$ cat src/rtl/fifo_pkg.sv
// ============================================================================
// fifo_pkg : shared FSM state type and ratio/count-width helpers for the
//            bus-width converters.  Revision 1.0
// ============================================================================
`default_nettype none

package fifo_pkg;

  typedef enum logic [0:0] {
    IDLE = 1'b0,
    SEND = 1'b1
  } state_t;

  function automatic int ratio_f(input int size_wide, input int size_narrow);
    return size_wide / size_narrow;
  endfunction

  // Keeps the counter at least one bit wide even for degenerate ratios.
  function automatic int cnt_width_f(input int ratio);
    return (ratio > 1) ? $clog2(ratio) : 1;
  endfunction

endpackage

`default_nettype wire

$ cat src/rtl/bus_width_decrease.sv
// ============================================================================
// bus_width_decrease : splits SIZE_IN-bit words into SIZE_IN/SIZE_OUT beats,
//   LSB slice first, valid/ready on both sides.  Optional port last_out is
//   enabled by macro BUS_WIDTH_DECREASE_LAST_EN.  Revision 1.0
// ============================================================================
`default_nettype none

module bus_width_decrease
  import fifo_pkg::*;
#(
  parameter int SIZE_IN  = 32,
  parameter int SIZE_OUT = 8
) (
  input  logic                clk,
  input  logic                reset,
  input  logic                valid_in,
  output logic                ready_in,
  input  logic [SIZE_IN-1:0]  data_in,
  output logic                valid_out,
  input  logic                ready_out,
`ifdef BUS_WIDTH_DECREASE_LAST_EN
  output logic                last_out,
`endif
  output logic [SIZE_OUT-1:0] data_out
);

  localparam int c_ratio = ratio_f(SIZE_IN, SIZE_OUT);
  localparam int c_cnt_w = cnt_width_f(c_ratio);
  localparam logic [c_cnt_w-1:0] c_last = c_cnt_w'(c_ratio - 1);

  generate
    if ((SIZE_IN % SIZE_OUT) != 0 || c_ratio < 2) begin : g_bad_param
      $error("bus_width_decrease: SIZE_IN must be a multiple of SIZE_OUT with ratio >= 2");
    end
  endgenerate

  state_t               r_state;
  state_t               w_state_nxt;
  logic [SIZE_IN-1:0]   r_shreg;
  logic [c_cnt_w-1:0]   r_beat_cnt;
  logic                 w_last_beat;
  logic                 w_in_xfer;
  logic                 w_out_xfer;

  assign w_last_beat = (r_beat_cnt == c_last);
  assign w_in_xfer   = valid_in && ready_in;
  assign w_out_xfer  = valid_out && ready_out;

  always_ff @(posedge clk) begin
    if (!reset) r_state <= IDLE;
    else        r_state <= w_state_nxt;
  end

  always_comb begin
    w_state_nxt = r_state;
    case (r_state)
      IDLE: if (w_in_xfer) w_state_nxt = SEND;
      SEND: if (w_out_xfer && w_last_beat && !valid_in) w_state_nxt = IDLE;
      default: w_state_nxt = IDLE;
    endcase
  end

  // ready_in depends combinationally on ready_out so a new word can be taken
  // on the same edge the final beat leaves (no bubble between words).
  always_comb begin
    ready_in  = 1'b0;
    valid_out = 1'b0;
    if (reset) begin
      case (r_state)
        IDLE: ready_in = 1'b1;
        SEND: begin
          valid_out = 1'b1;
          ready_in  = w_last_beat && ready_out;
        end
        default: ready_in = 1'b0;
      endcase
    end
  end

  assign data_out = r_shreg[SIZE_OUT-1:0];

`ifdef BUS_WIDTH_DECREASE_LAST_EN
  assign last_out = valid_out && w_last_beat;
`endif

  always_ff @(posedge clk) begin
    if (!reset) begin
      r_shreg    <= '0;
      r_beat_cnt <= '0;
    end else if (w_in_xfer) begin
      r_shreg    <= data_in;
      r_beat_cnt <= '0;
    end else if (w_out_xfer) begin
      r_shreg    <= r_shreg >> SIZE_OUT;
      r_beat_cnt <= w_last_beat ? '0 : r_beat_cnt + c_cnt_w'(1);
    end
  end

endmodule

`default_nettype wire

$ cat config.mk
export PLATFORM = asap7
export DESIGN_NAME = bus_width_decrease
export DESIGN_NICKNAME = d
export VERILOG_FILES = /design/src/rtl/fifo_pkg.sv /design/src/rtl/bus_width_decrease.sv
export SDC_FILE = /design/constraint.sdc
export NUM_CORES = 1
export LEC_CHECK = 0
export BUFFER_PORTS_ARGS = -buffer_cell BUFx4_ASAP7_75t_R
export CORE_ASPECT_RATIO = 1.4
export CORE_MARGIN = 1.5
export CORE_UTILIZATION = 55
export CORNER = BC
export CTS_CLUSTER_DIAMETER = 8
export DETAILED_ROUTE_END_ITERATION = 7
export PLACE_DENSITY = 0.88
export SYNTH_ARGS = -nofsm -noshare
export SYNTH_HDL_FRONTEND = slang
export SYNTH_SLANG_ARGS = --single-unit
$ cat constraint.sdc
# times in ps, capacitances in fF
create_clock -name clk -period 180 [get_ports clk]
set_clock_uncertainty 5 [all_clocks]
set_input_delay 36 -clock clk [delete_from_list [all_inputs] [get_ports clk]]
set_output_delay 36 -clock clk [all_outputs]
set_load 1 [all_outputs]
$ cat asap7_excerpts/config.mk
# Excerpt of asap7/config.mk
# The design's config.mk overrides what is set with ?=.
export DONT_USE_CELLS          = *x1p*_ASAP7* *xp*_ASAP7*
export DONT_USE_CELLS          += SDF* ICG*
export MIN_ROUTING_LAYER       ?= M2
export MIN_CLK_ROUTING_LAYER   ?= M4
export MAX_ROUTING_LAYER       ?= M7
$ cat asap7_excerpts/tech.lef
# Excerpt of asap7/lef/asap7_tech_1x_201209.lef
LAYER M1
  TYPE ROUTING ;
  DIRECTION VERTICAL ;
  PITCH 0.036 ;
  WIDTH 0.018 ;
END M1
LAYER M2
  TYPE ROUTING ;
  DIRECTION HORIZONTAL ;
  WIDTH 0.018 ;
  PITCH 0.045 0.036 ;
END M2
LAYER M3
  TYPE ROUTING ;
  DIRECTION VERTICAL ;
  PITCH 0.036 ;
  WIDTH 0.018 ;
END M3
LAYER M4
  TYPE ROUTING ;
  DIRECTION HORIZONTAL ;
  PITCH 0.048 ;
  WIDTH 0.024 ;
END M4
LAYER M5
  TYPE ROUTING ;
  DIRECTION VERTICAL ;
  PITCH 0.048 ;
  WIDTH 0.024 ;
END M5
LAYER M6
  TYPE ROUTING ;
  DIRECTION HORIZONTAL ;
  PITCH 0.064 ;
  WIDTH 0.032 ;
END M6
LAYER M7
  TYPE ROUTING ;
  DIRECTION VERTICAL ;
  PITCH 0.064 ;
  WIDTH 0.032 ;
  TYPE ROUTING ;
  DIRECTION VERTICAL ;
END M7
# Excerpt of asap7/lef/asap7sc7p5t_28_R_1x_220121a.lef
SITE asap7sc7p5t
  CLASS CORE ;
  SIZE 0.054 BY 0.270 ;
END asap7sc7p5t
$ cat asap7_excerpts/setRC.tcl
# Excerpt of asap7/setRC.tcl
# Resistance in kohm and capacitance in fF, per um of wire. Final timing uses extracted values instead.
set_layer_rc -layer M2 -resistance 4.62311E-02 -capacitance 1.84542E-01
set_layer_rc -layer M3 -resistance 3.63251E-02 -capacitance 1.53955E-01
set_layer_rc -layer M4 -resistance 2.03083E-02 -capacitance 1.89434E-01
set_layer_rc -layer M5 -resistance 1.93005E-02 -capacitance 1.71593E-01
set_layer_rc -layer M6 -resistance 1.18619E-02 -capacitance 1.76146E-01
set_layer_rc -layer M7 -resistance 1.25311E-02 -capacitance 1.47030E-01
set_wire_rc -signal -resistance 3.23151E-02 -capacitance 1.73323E-01
set_wire_rc -clock -resistance 5.13971E-02 -capacitance 1.44549E-01
$ cat asap7_excerpts/cells.lib
/* Excerpt of the cell library that the flow read, with its values unchanged. It holds, for a
   selection of cell families, the type with the most instances after synthesis of run 1. Some cells
   of the worst setup path after synthesis of run 1 are included. Some of that path's arcs have
   their delay table, with only the index points near the path's slews and loads. Further tables are
   examples, with their first few index points only. Units and nominal conditions, the same in each
   file, are given once. Everything else is left out. */
/* asap7/lib/NLDM/asap7sc7p5t_AO_RVT_FF_nldm_211120.lib.gz */
library (asap7sc7p5t_AO_RVT_FF_nldm_211120) {
  delay_model : table_lookup;
  capacitive_load_unit (1,ff);
  leakage_power_unit : "1pW";
  time_unit : "1ps";
  voltage_unit : "1V";
  nom_temperature : 0;
  nom_voltage : 0.77;
  operating_conditions (PVT_0P77V_0C) {
    process : 1;
    temperature : 0;
    voltage : 0.77;
  }
  lu_table_template (delay_template_7x7_x1) {
    variable_1 : input_net_transition;
    variable_2 : total_output_net_capacitance;
  }
  cell (AO21x2_ASAP7_75t_R) {
    area : 0.10206;
    leakage_power () {
      value : 117.924;
    }
    pin (Y) {
      direction : output;
      function : "(A1 * A2) + (B)";
      timing () {
        related_pin : "A2";
        timing_sense : positive_unate;
        timing_type : combinational;
        cell_rise (delay_template_7x7_x1) {
          index_1 ("5, 10, 20");
          index_2 ("1.44, 2.88");
          values ( \
            "15.0702, 17.6039", \
            "16.5757, 19.0694", \
            "19.1779, 21.6981" \
          );
        }
      }
    }
    pin (A1) {
      direction : input;
      capacitance : 0.619635;
      rise_capacitance : 0.619635;
      fall_capacitance : 0.612907;
    }
    pin (A2) {
      direction : input;
      capacitance : 0.635558;
      rise_capacitance : 0.635482;
      fall_capacitance : 0.635558;
    }
    pin (B) {
      direction : input;
      capacitance : 0.635811;
      rise_capacitance : 0.628616;
      fall_capacitance : 0.635811;
    }
  }
}
/* asap7/lib/NLDM/asap7sc7p5t_INVBUF_RVT_FF_nldm_220122.lib.gz */
library (asap7sc7p5t_INVBUF_RVT_FF_nldm_211120) {
  lu_table_template (delay_template_7x7_x1) {
    variable_1 : input_net_transition;
    variable_2 : total_output_net_capacitance;
  }
  cell (BUFx2_ASAP7_75t_R) {
    area : 0.0729;
    leakage_power () {
      value : 86.9786;
    }
    pin (Y) {
      direction : output;
      function : "A";
    }
    pin (A) {
      direction : input;
      capacitance : 0.577042;
      rise_capacitance : 0.577042;
      fall_capacitance : 0.576706;
    }
  }
  cell (BUFx3_ASAP7_75t_R) {
    area : 0.08748;
    pin (Y) {
      direction : output;
      function : "A";
      timing () {
        related_pin : "A";
        timing_sense : positive_unate;
        timing_type : combinational;
        cell_rise (delay_template_7x7_x1) {
          index_1 ("5, 10");
          index_2 ("5.76, 11.52");
          values ( \
            "16.1685, 21.4832", \
            "17.6644, 22.9715" \
          );
        }
      }
    }
    pin (A) {
      direction : input;
      capacitance : 0.693513;
      rise_capacitance : 0.693366;
      fall_capacitance : 0.693513;
    }
  }
  cell (BUFx6f_ASAP7_75t_R) {
    area : 0.1458;
    pin (Y) {
      direction : output;
      function : "A";
      timing () {
        related_pin : "A";
        timing_sense : positive_unate;
        timing_type : combinational;
        cell_fall (delay_template_7x7_x1) {
          index_1 ("10, 20");
          index_2 ("5.76, 11.52");
          values ( \
            "14.9841, 17.745", \
            "18.0847, 20.795" \
          );
        }
      }
    }
    pin (A) {
      direction : input;
      capacitance : 1.33316;
      rise_capacitance : 1.33316;
      fall_capacitance : 1.32962;
    }
  }
  cell (INVx1_ASAP7_75t_R) {
    area : 0.04374;
    leakage_power () {
      value : 32.6162;
    }
    pin (Y) {
      direction : output;
      function : "!A";
      timing () {
        related_pin : "A";
        timing_sense : negative_unate;
        timing_type : combinational;
        cell_fall (delay_template_7x7_x1) {
          index_1 ("5, 10, 20");
          index_2 ("0.72, 1.44");
          values ( \
            "4.69356, 6.37879", \
            "5.91043, 7.93671", \
            "7.4414, 10.1602" \
          );
        }
      }
    }
    pin (A) {
      direction : input;
      capacitance : 0.683716;
      rise_capacitance : 0.683678;
      fall_capacitance : 0.683716;
    }
  }
}
/* asap7/lib/NLDM/asap7sc7p5t_SIMPLE_RVT_FF_nldm_211120.lib.gz */
library (asap7sc7p5t_SIMPLE_RVT_FF_nldm_250407) {
  lu_table_template (delay_template_7x7) {
    variable_1 : input_net_transition;
    variable_2 : total_output_net_capacitance;
  }
  power_lut_template (power_template_7x7) {
    variable_1 : input_transition_time;
    variable_2 : total_output_net_capacitance;
  }
  cell (AND3x1_ASAP7_75t_R) {
    area : 0.08748;
    cell_leakage_power : 64.4823;
    leakage_power () {
      value : 64.4823;
    }
    pin (Y) {
      direction : output;
      function : "(A * B * C)";
      internal_power () {
        related_pin : "C";
        rise_power (power_template_7x7) {
          index_1 ("5, 10, 20");
          index_2 ("0.72, 1.44, 2.88");
          values ( \
            "0.362125, 0.371959, 0.383826", \
            "0.351447, 0.361175, 0.373079", \
            "0.34154, 0.347904, 0.358508" \
          );
        }
      }
    }
    pin (A) {
      direction : input;
      capacitance : 0.653322;
      rise_capacitance : 0.652422;
      fall_capacitance : 0.653322;
    }
    pin (B) {
      direction : input;
      capacitance : 0.612447;
      rise_capacitance : 0.612447;
      fall_capacitance : 0.601276;
    }
    pin (C) {
      direction : input;
      capacitance : 0.645417;
      rise_capacitance : 0.645417;
      fall_capacitance : 0.633478;
    }
  }
  cell (OR3x1_ASAP7_75t_R) {
    area : 0.08748;
    pin (Y) {
      direction : output;
      function : "(A) + (B) + (C)";
      timing () {
        related_pin : "B";
        timing_sense : positive_unate;
        timing_type : combinational;
        cell_fall (delay_template_7x7) {
          index_1 ("10, 20");
          index_2 ("0.72, 1.44, 2.88");
          values ( \
            "20.2748, 22.8326, 27.0857", \
            "22.4748, 25.0305, 29.2927" \
          );
        }
      }
    }
    pin (A) {
      direction : input;
      capacitance : 0.653695;
      rise_capacitance : 0.653695;
      fall_capacitance : 0.652467;
    }
    pin (B) {
      direction : input;
      capacitance : 0.613187;
      rise_capacitance : 0.60146;
      fall_capacitance : 0.613187;
    }
    pin (C) {
      direction : input;
      capacitance : 0.646268;
      rise_capacitance : 0.633163;
      fall_capacitance : 0.646268;
    }
  }
}
/* asap7/lib/NLDM/asap7sc7p5t_SEQ_RVT_FF_nldm_220123.lib */
library (asap7sc7p5t_SEQ_RVT_FF_nldm_220123) {
  power_lut_template (passive_power_template_7x1) {
    variable_1 : input_transition_time;
  }
  cell (DFFHQNx1_ASAP7_75t_R) {
    area : 0.2916;
    leakage_power () {
      value : 150.698;
    }
    pin (QN) {
      direction : output;
      function : "IQN";
    }
    pin (CLK) {
      direction : input;
      capacitance : 0.52201;
      rise_capacitance : 0.517449;
      fall_capacitance : 0.52201;
      internal_power () {
        when : "(!D * !QN)";
        fall_power (passive_power_template_7x1) {
          index_1 ("5, 10, 20");
          values ( \
            "0.729938, 0.724046, 0.718802" \
          );
        }
      }
    }
    pin (D) {
      direction : input;
      capacitance : 0.62135;
      rise_capacitance : 0.62135;
      fall_capacitance : 0.619256;
    }
    ff (IQN,IQNN) {
      clocked_on : "CLK";
      next_state : "!D";
    }
  }
}
# [The excerpt's cells in the synthesized netlist of run 1]
[synth_cells_by_type] cell_type="AND3x1" count=42 area_um2=3.674
[synth_cells_by_type] cell_type="DFFHQNx1" count=35 area_um2=10.206
[synth_cells_by_type] cell_type="AO21x2" count=30 area_um2=3.062
[synth_cells_by_type] cell_type="BUFx2" count=26 area_um2=1.895
[synth_cells_by_type] cell_type="INVx1" count=21 area_um2=0.919
[synth_cells_by_type] cell_type="BUFx6f" count=2 area_um2=0.292
[synth_cells_by_type] cell_type="BUFx3" count=1 area_um2=0.087
[synth_cells_by_type] cell_type="OR3x1" count=1 area_um2=0.087
[synth_cells_by_type] cell_type="other types (13)" count=65 area_um2=8.967
[synth_cells_by_type] cell_type="total" count=223 area_um2=29.189

# [Worst setup path after synthesis of run 1, arc by arc]
# OpenSTA, ideal clock, no wires.
[synth_launch] kind="input to register" input_arrival_ps=36.0
[synth_path_arcs] cell_type="BUFx3" pins="A->Y" edge_in_out="rise->rise" input_transition_ps=0.0 load_cap_fF=6.05 cell_delay_ps=14.9
[synth_path_arcs] cell_type="INVx1" pins="A->Y" edge_in_out="rise->fall" input_transition_ps=15.2 load_cap_fF=1.24 cell_delay_ps=8.4
[synth_path_arcs] cell_type="OR3x1" pins="B->Y" edge_in_out="fall->fall" input_transition_ps=10.0 load_cap_fF=1.33 cell_delay_ps=22.4
[synth_path_arcs] cell_type="BUFx6f" pins="A->Y" edge_in_out="fall->fall" input_transition_ps=11.9 load_cap_fF=9.98 cell_delay_ps=17.6
[synth_path_arcs] cell_type="BUFx12f" pins="A->Y" edge_in_out="fall->fall" input_transition_ps=11.9 load_cap_fF=9.97 cell_delay_ps=15.7
[synth_path_arcs] cell_type="AOI211x1" pins="A2->Y" edge_in_out="fall->rise" input_transition_ps=8.7 load_cap_fF=0.64 cell_delay_ps=9.8
[synth_path_arcs] cell_type="AO21x2" pins="A2->Y" edge_in_out="rise->rise" input_transition_ps=17.9 load_cap_fF=0.62 cell_delay_ps=17.2
[synth_path_end] arrival_ps=142.1 t_required_ps=160.0 slack_ps=17.8

==> summary.txt, run 1 <==
Worst VDD drop = 3.473 mV
TritonCTS clock tree = built
Top cells by count, synth = AND3x1, DFFHQNx1, AO21x2
Worst setup EP type = output pin
Syn avg cell area = 0.1309 um^2
I/O pin cnt = 46
Internal Power = 0.0005059 W
Hold depth = 3
Yosys warns = 1
Gr usage total = 6.710%
Worst setup SP type = flop
Detailed Routing Iterations Pass 1 = 2
Multi-input logic area = 15.00 um^2
Diodes inserted = 0
Worst min-delay path startpoint = valid_in
# Max-Cap Violations = 0
Yosys reg bits = 35
Top_reg_cell synth = DFFHQNx1
Fin crit share = 99.90%
Number of global-route vias before repair = 2067
Row count = 31
Wire length per cell = 1.755 um
Final Core Density = 69.40%
M4 wire length = 53 um
Skew-Pair Late Insertion Delay = 38 ps
Crit path time final = 179.8 ps
Cell Pwr Density = 19420 nW/um^2
Critical Path RT = 139 ps
Flop pwr share = 49.3%
NetSw = 0.0001825 W
Worst EP arrival = 139 ps
CTS root buf = BUFx2
Fmax = 5561 MHz
Count leader, synth = AND3x1
Reg-to-reg critical path endpoint = r_shreg[9]
GP Congestion = 0.5246
Final hold viol count = 0
First DRT Iteration DRCs = 93
Worst Tran Pin Value = 79.98 ps
First-pass GRT wire length = 930 um
Gr ovfl total = 0
Worst reg2reg path startpoint = r_beat_cnt[1]
Hold Path Class = primary input to flop
Maximum number of pins on one net before global-route repair = 27
Layout Nets = 301
Remaining DRCs = 0
CTS sink cnt = 35
Fillers = 268
DP HPWL = 419.4 um
R2r setup slk = 4 ps
Num CTS Buffers = 5
Worst-path fanout max = 2
Post-Syn Instances = 223
Synth area leaders = DFFHQNx1, AOI211x1, AND3x1, AO21x2, AND4x1
M3 Routed Length = 284 um
Buffers on Ports = 45
H-tree Lvls = 2
Mapped Nets = 259
Starting Density = 57.15%
Yosys top cell area share = 34.97%
Via/cell ratio = 6.651
Storage element area = 10.21 um^2
Share of post-route cells with drive strength above 1 = 42.26%
M2 wire length = 194 um
Hold slack = 10.84 ps
Hold_buf cts = 0
Die X = 9.156 um
Pins Over Slew Limit = 0
RSZ-0062 raised after global routing = yes
Die ar. = 106.4 um^2
Worst R2R Path Depth = 6
Core area = 51.07 um^2
Combinational power share = 23.8%
Post-synthesis cell type count = 21
Area of the mapped netlist = 29.19 um^2
Post-synth top area cell = DFFHQNx1
Wirelength, routed = 574 um
Antenna Nets Post-Route = 0
Switching share of power = 26.51%
Crit path kind = flop to output pin
Asr flop ratio synth = 0%
Status = finished, final reports clean
Slew margin rel. = 75.01%
Finish-stage setup viols = 0
Leakage power = 21.27 nW
Worst-path clk slew = 23 ps
Via count = 2175
Maximum clock path buffer count = 2
Die H = 11.62 um
Clock share of power = 26.8%
Sequential fraction of the synthesis area = 34.97%
Area grow syn2layout = 21.43%
Hold Path Sink = r_state
## final cells by class
cell class | instances | share of cell area, %
Timing Repair Buffer | 67 | 18.80
Inverter | 22 | 2.962
Tap cell | 62 | 5.101
Multi-Input combinational cell | 134 | 42.33
Clock buffer | 7 | 2.016
Sequential cell | 35 | 28.79
## worst max path at each step
stage / startpoint / to / slack, ps / cells past startpoint
after floorplan: ready_out / r_shreg[0] / 18 / 7
after global placement: ready_out / r_shreg[28] / 12 / 5
after detailed placement: ready_out / r_shreg[10] / 11 / 6
after CTS: r_beat_cnt[1] / ready_in / 0.003 / 4
after global routing: r_beat_cnt[1] / ready_in / -6 / 4
final: r_beat_cnt[1] / ready_in / 0.2 / 4
## layer usage
| metal | vias up | GRT usage [%] | share of wire, % |
|---|---|---|---|
| M2 | 1135 | 13.45 | 34 |
| M1 | 875 | - | - |
| M7 | - | 0 | 0 |
| M4 | 34 | 2.314 | 9.2 |
| M5 | 0 | 3.794 | 7.1 |
| M3 | 131 | 13.26 | 49 |
| M6 | 0 | 0 | 0 |
## critical path, stage by stage, from the launching register on
cell and delay [ps]:
DFFHQNx1 42, INVx1 13, AO31x2 20, AND2x4 15, BUFx6f 11
## state kept, by name (all words and copies together) (netlist names)
signal and count:
r_shreg 32, r_beat_cnt 2, r_state 1
## metrics by stage
step | setup TNS, ps | cell area (um^2) | setup WS, ps | std cells | power [W]
floorplan | 0 | 29.19 | 17.83 | 223 | 0.0004670
global placement | 0 | 34.16 | 12.42 | 316 | 0.0005075
detailed placement | 0 | 34.16 | 11.39 | 316 | 0.0005090
CTS | 0 | 35.44 | 0.002692 | 327 | 0.0006900
global route | -5.794 | 35.44 | -5.663 | 327 | 0.0007074
finish | 0 | 35.44 | 0.1763 | 327 | 0.0006884
## cells in the final DEF (no fill, tap or decap), types with 2 or more instances in the layout
cell,Yosys,routed
BUFx4,0,43
AND3x1,42,42
BUFx2,26,5
BUFx3,1,21
AND4x1,24,24
AO21x2,30,30
AOI211x1,24,24
INVx1,21,20
DFFHQNx1,35,35
AO21x1,3,3
BUFx6f,2,3
AND2x4,0,2
## power groups by stage
stage          sequential, W  clock [W]  combinational (W)
6_report            0.000340   0.000185           0.000164
3_3_place_gp        0.000351          0           0.000157
2_1_floorplan       0.000349          0           0.000118
4_1_cts             0.000340   0.000186           0.000165
5_1_grt             0.000341   0.000196           0.000171
3_5_place_dp        0.000351          0           0.000158
## timing repair
item | CTS | global route
gates resized for setup | 7 | 0
hold endpoints to repair | 0 | 0
setup buffers | 4 | 1
setup endpoints to repair | 2 | 2
pin swaps | 1 | 1
## cell families after synthesis
logic type,Yosys count,share of synthesized area [%]
AOI/OAI and AO/OA,60,27.32
xor gates and xnor gates,1,0.5495
buffers and inverters,54,14.04
DFF,35,34.97
and+or+nand+nor,73,23.13
Note: power is estimated with default switching activity, not from simulation.
==> run 2: changes to the inputs <==
- ABC_CLOCK_PERIOD_IN_PS: default -> 180
- SETUP_SLACK_MARGIN: default -> 30.0
==> run 2 against run 1 <==
  * The run now ends with setup timing unresolved
  * Sequential power barely moved
  * Critical path depth down 1
  * Via count is 8.0% higher
  * Sequential share of layout area down 2.2 points
  * Count of clock-buffer cells in the layout is the same
  * Hold slack worse by 0.36 ps
  * Routed wire length is 17% higher
  * Utilization increased by 5.9 points
  * Largest cell class unchanged
==> summary.txt, run 2 (same netlist as run 1, synthesis figures left out) <==
Via count = 2348
Fmax = 5454 MHz
Status = finished with violations
Worst setup EP type = output pin
Maximum number of pins on one net before global-route repair = 36
Worst EP arrival = 142 ps
Final Non-Filler Cells = 344
Crit path kind = flop to output pin
Worst-path clk slew = 27 ps
Biggest registers after layout = r_shreg x32, r_beat_cnt x2, r_state x1
Area grow syn2layout = 31.82%
Failing checks = setup timing
M3 Routed Length = 344 um
Diodes inserted = 0
First DRT Iteration DRCs = 60
Core area = 51.07 um^2
M2 wire length = 226 um
Worst-path fanout max = 8
I/O pin cnt = 46
Wire length per cell = 1.948 um
# Max-Cap Violations = 0
Max reg flops = 32
GP Congestion = 0.4963
Crit path time final = 183.4 ps
Commonest cells after routing, fill and taps aside = AND3x1, BUFx4, DFFHQNx1
Critical Path RT = 139 ps
Num CTS Buffers = 5
H-tree Lvls = 2
Finish-stage setup viols = 2
Die X = 9.156 um
Cell Pwr Density = 19150 nW/um^2
TritonCTS clock tree = built
Most common cell after layout, fill and taps aside = AND3x1
Slew margin rel. = 76.80%
Die H = 11.62 um
Final hold viol count = 0
Starting Density = 57.15%
Leakage power = 25.55 nW
First-pass GRT wire length = 966 um
Maximum clock path buffer count = 2
Wirelength, routed = 670 um
Worst Tran Pin Value = 74.23 ps
Pins Over Slew Limit = 0
Number of global-route vias before repair = 2108
Buffers on Ports = 45
Detailed Routing Iterations Pass 1 = 3
Antenna Nets Post-Route = 0
Worst setup margin = -3.355 ps
Skew-Pair Late Insertion Delay = 39 ps
Hold_buf cts = 0
Remaining DRCs = 0
M4 wire length = 63 um
DP HPWL = 425.8 um
Layout Nets = 317
Overall power = 0.0007369 W
Most flops, register = r_shreg
Fin crit share = 101.9%
Via/cell ratio = 6.826
Gr ovfl total = 0
Gr usage total = 7.020%
Worst VDD drop = 3.991 mV
CTS sink cnt = 35
Hold Path Class = primary input to flop
Fillers = 236
CTS root buf = BUFx2
Share of post-route cells with drive strength above 1 = 47.52%
Row count = 31
Final Core Density = 75.34%
Worst setup SP type = flop
Die ar. = 106.4 um^2
Inst Count DP = 312
RSZ-0062 raised after global routing = yes
run 2: cell types whose count changed in the layout (fill, tap and decap cells not counted), sizes merged:
cell  before  now
BUF       74   90
INV       22   23
run 2: final cells by class:
type	count	area, um^2	share of cell area (%)
clock buffers	7	0.7144	1.857
multi-input cells	134	15.02	39.03
inverters	22	1.108	2.880
flip-flops and latches	35	10.22	26.56
well taps	62	1.808	4.699
repair buffers	83	9.535	24.78
clock inverters	1	0.07290	0.1895
run 2: worst paths after layout:
kind / start / slack, ps / endpoint / cells past startpoint
min reg2reg: r_shreg[31] / 50 / r_shreg[31] / 3
max reg2reg: r_beat_cnt[1] / 2 / r_shreg[28] / 8
max: r_state / -3 / valid_out / 3
min: valid_in / 10 / r_state / 3
run 2: what timing repair did:
| item | in CTS | in global routing |
|---|---|---|
| endpoints found under the setup margin | 36 | 43 |
| gates cloned | 4 | 3 |
| pin swaps | 5 | 32 |
| setup buffers | 5 | 12 |
| resized for setup | 21 | 22 |
run 2: report_power, final:
part	total, W	leakage (nW)	switching (W)	internal [W]
clock network	0.000197	0.582	0.000106	0.0000914
registers	0.000340	5.70	0.0000158	0.000324
logic	0.000200	19.3	0.0000809	0.000119
total	0.000737	25.5	0.000203	0.000534
run 2: metal layers:
| layer | part of all wire [%] | up-vias | GRT usage (%) |
|---|---|---|---|
| M7 | 0 | - | 0 |
| M6 | 0 | 0 | 0 |
| M5 | 5.2 | 0 | 3.324 |
| M4 | 9.4 | 26 | 2.090 |
| M3 | 51 | 150 | 15.34 |
| M2 | 34 | 1264 | 13.20 |
| M1 | - | 908 | - |
run 2: critical path, cell delays in order, from the launching register on:
cell	delay [ps]
DFFHQNx2	51
INVx2	17
AND2x2	17
BUFx4	17
run 2: stage by stage:
stage,setup WS [ps],instance area [um^2],setup TNS [ps],hold WS [ps]
2_1_floorplan,24.37,29.48,0,32.73
3_3_place_gp,12.43,34.10,0,48.39
3_5_place_dp,10.64,34.10,0,48.83
4_1_cts,-2.396,36.20,-4.683,10.56
5_1_grt,-6.818,38.48,-16.81,9.133
6_report,-3.355,38.48,-6.185,10.49
==> run 3: changes to the inputs <==
- ABC_CLOCK_PERIOD_IN_PS: 180 -> 200
- clock period: 180 -> 200 ps (I/O delays scaled with it)
==> run 3 against run 2 <==
  * The run now ends clean
  * Power shrank 16%
  * Critical path type is now flop to flop
  * Routed wire length fell by 5.1%
  * Register-to-register slack better by 11 ps
  * Sequential share of layout area up 1.5 points
  * Worst setup slack better by 16 ps
  * Via count fell by 3.8%
  * Critical endpoint is now r_beat_cnt[0]
  * Largest cell class unchanged
  * Die area stayed put
==> summary.txt, run 3 (same netlist as run 1, synthesis figures left out) <==
Status = finished, final reports clean
Worst path max stage delay = 47 ps
Antenna Nets Post-Route = 0
Buffers on Ports = 45
Die X = 9.156 um
Worst-path clk slew = 25 ps
Leakage power = 22.90 nW
Critical Path RT = 227 ps
Most used cell, CP = BUFx6f
First-pass GRT wire length = 983 um
Hold_buf cts = 0
Worst setup EP type = flop
Pre-CTS WS = 20.36 ps
Cell Pwr Density = 16960 nW/um^2
Worst-path fanout max = 6
TritonCTS clock tree = built
# Max-Cap Violations = 0
Largest delay contributor family on the critical path = simple AND/OR/NAND/NOR gates
GP Congestion = 0.4981
Max reg flops = 32
Diodes inserted = 0
Crit path kind = flop to flop
Number of global-route vias before repair = 2103
Fin crit share = 93.62%
Area grow syn2layout = 24.43%
Inst Count DP = 312
Worst Path Buf+Inv = 3
Row count = 31
TNS Setup = 0 ps
Worst EP arrival = 214 ps
Via/cell ratio = 6.822
I/O pin cnt = 46
Gr ovfl total = 0
Wire length per cell = 1.921 um
Hold Path Class = primary input to flop
H-tree Lvls = 2
RSZ-0062 raised after global routing = yes
Maximum number of pins on one net before global-route repair = 31
Core area = 51.07 um^2
Crit path time final = 187.2 ps
Worst Tran Pin Value = 73.51 ps
Worst VDD drop = 4.040 mV
Worst setup margin = 12.76 ps
First DRT Iteration DRCs = 59
Pins Over Slew Limit = 0
Most common cell after layout, fill and taps aside = BUFx4
CP max stage cell = DFFHQNx1
Worst-path cell chain = BUFx3 > BUFx6f > OR3x2 > BUFx6f > XNOR2x2 > AND3x1
Via count = 2258
Maximum clock path buffer count = 2
Gr usage total = 6.991%
Slew margin rel. = 77.03%
Final Non-Filler Cells = 331
DP HPWL = 434.4 um
Skew-Pair Late Insertion Delay = 39 ps
Remaining DRCs = 0
Most flops, register = r_shreg
CTS sink cnt = 35
Die ar. = 106.4 um^2
Fmax = 5341 MHz
Biggest registers after layout = r_shreg x32, r_beat_cnt x2, r_state x1
Num CTS Buffers = 5
Commonest cells after routing, fill and taps aside = BUFx4, AND3x1, DFFHQNx1
Finish-stage setup viols = 0
Layout Nets = 304
Starting Density = 57.15%
Share of post-route cells with drive strength above 1 = 43.49%
Die H = 11.62 um
Wirelength, routed = 636 um
Worst setup SP type = flop
Overall power = 0.0006160 W
Final hold viol count = 0
Detailed Routing Iterations Pass 1 = 2
CTS root buf = BUFx2
-- run 3: worst register-to-register path, delay by kind of cell, from the launching register on --
kind | cells | stage delay [ps]
xor+xnor | 1 | 21
simple gates | 2 | 55
buf+inv | 3 | 53
flops | 1 | 47
-- run 3: metrics by stage --
stage               util [%]  area [um^2]  hold WS, ps
floorplan                  -        29.19        36.73
global placement       66.43        33.93        48.63
detailed placement     66.43        33.93        49.12
CTS                    68.80        35.14        14.40
global route           71.11        36.32        13.29
finish                 71.11        36.32        14.88
-- run 3: where the power goes --
group	switching [W]	internal (W)	total (W)
combinational	0.0000657	0.0000899	0.000156
clock	0.0000904	0.0000640	0.000154
sequential	0.0000146	0.000291	0.000306
total	0.000171	0.000445	0.000616
-- run 3: area by class of cell --
| class | count | area [um^2] |
|---|---|---|
| Clock buffer | 8 | 0.6707 |
| Tap cell | 62 | 1.808 |
| Timing Repair Buffer | 70 | 7.567 |
| Inverter | 22 | 1.050 |
| Sequential cell | 35 | 10.21 |
| Fill cell | 226 | 14.76 |
| Multi-Input combinational cell | 134 | 15.02 |
-- run 3: final timing paths --
check | start | to | slack (ps) | cells after the start
max | r_state | r_beat_cnt[0] | 13 | 6
min | valid_in | r_state | 15 | 3
max reg2reg | r_state | r_beat_cnt[0] | 13 | 6
min reg2reg | r_shreg[12] | r_shreg[12] | 51 | 2
-- run 3: timing repair --
action / 4_1_cts / 5_1_grt
setup buffers: 4 / 3
gates resized for setup: 6 / 24
endpoints found under the setup margin: 2 / 26
pin swaps: 1 / 21
gates cloned: 0 / 4
-- run 3: metal layers --
metal	global-route usage, %	up-vias	wire, um	share of wire, %
M1	-	882	-	-
M2	13.87	1191	216	34
M3	14.70	154	326	51
M4	2.240	31	59	9.3
M5	3.090	0	33	5.2
M6	0	0	0	0
M7	0	-	0	0
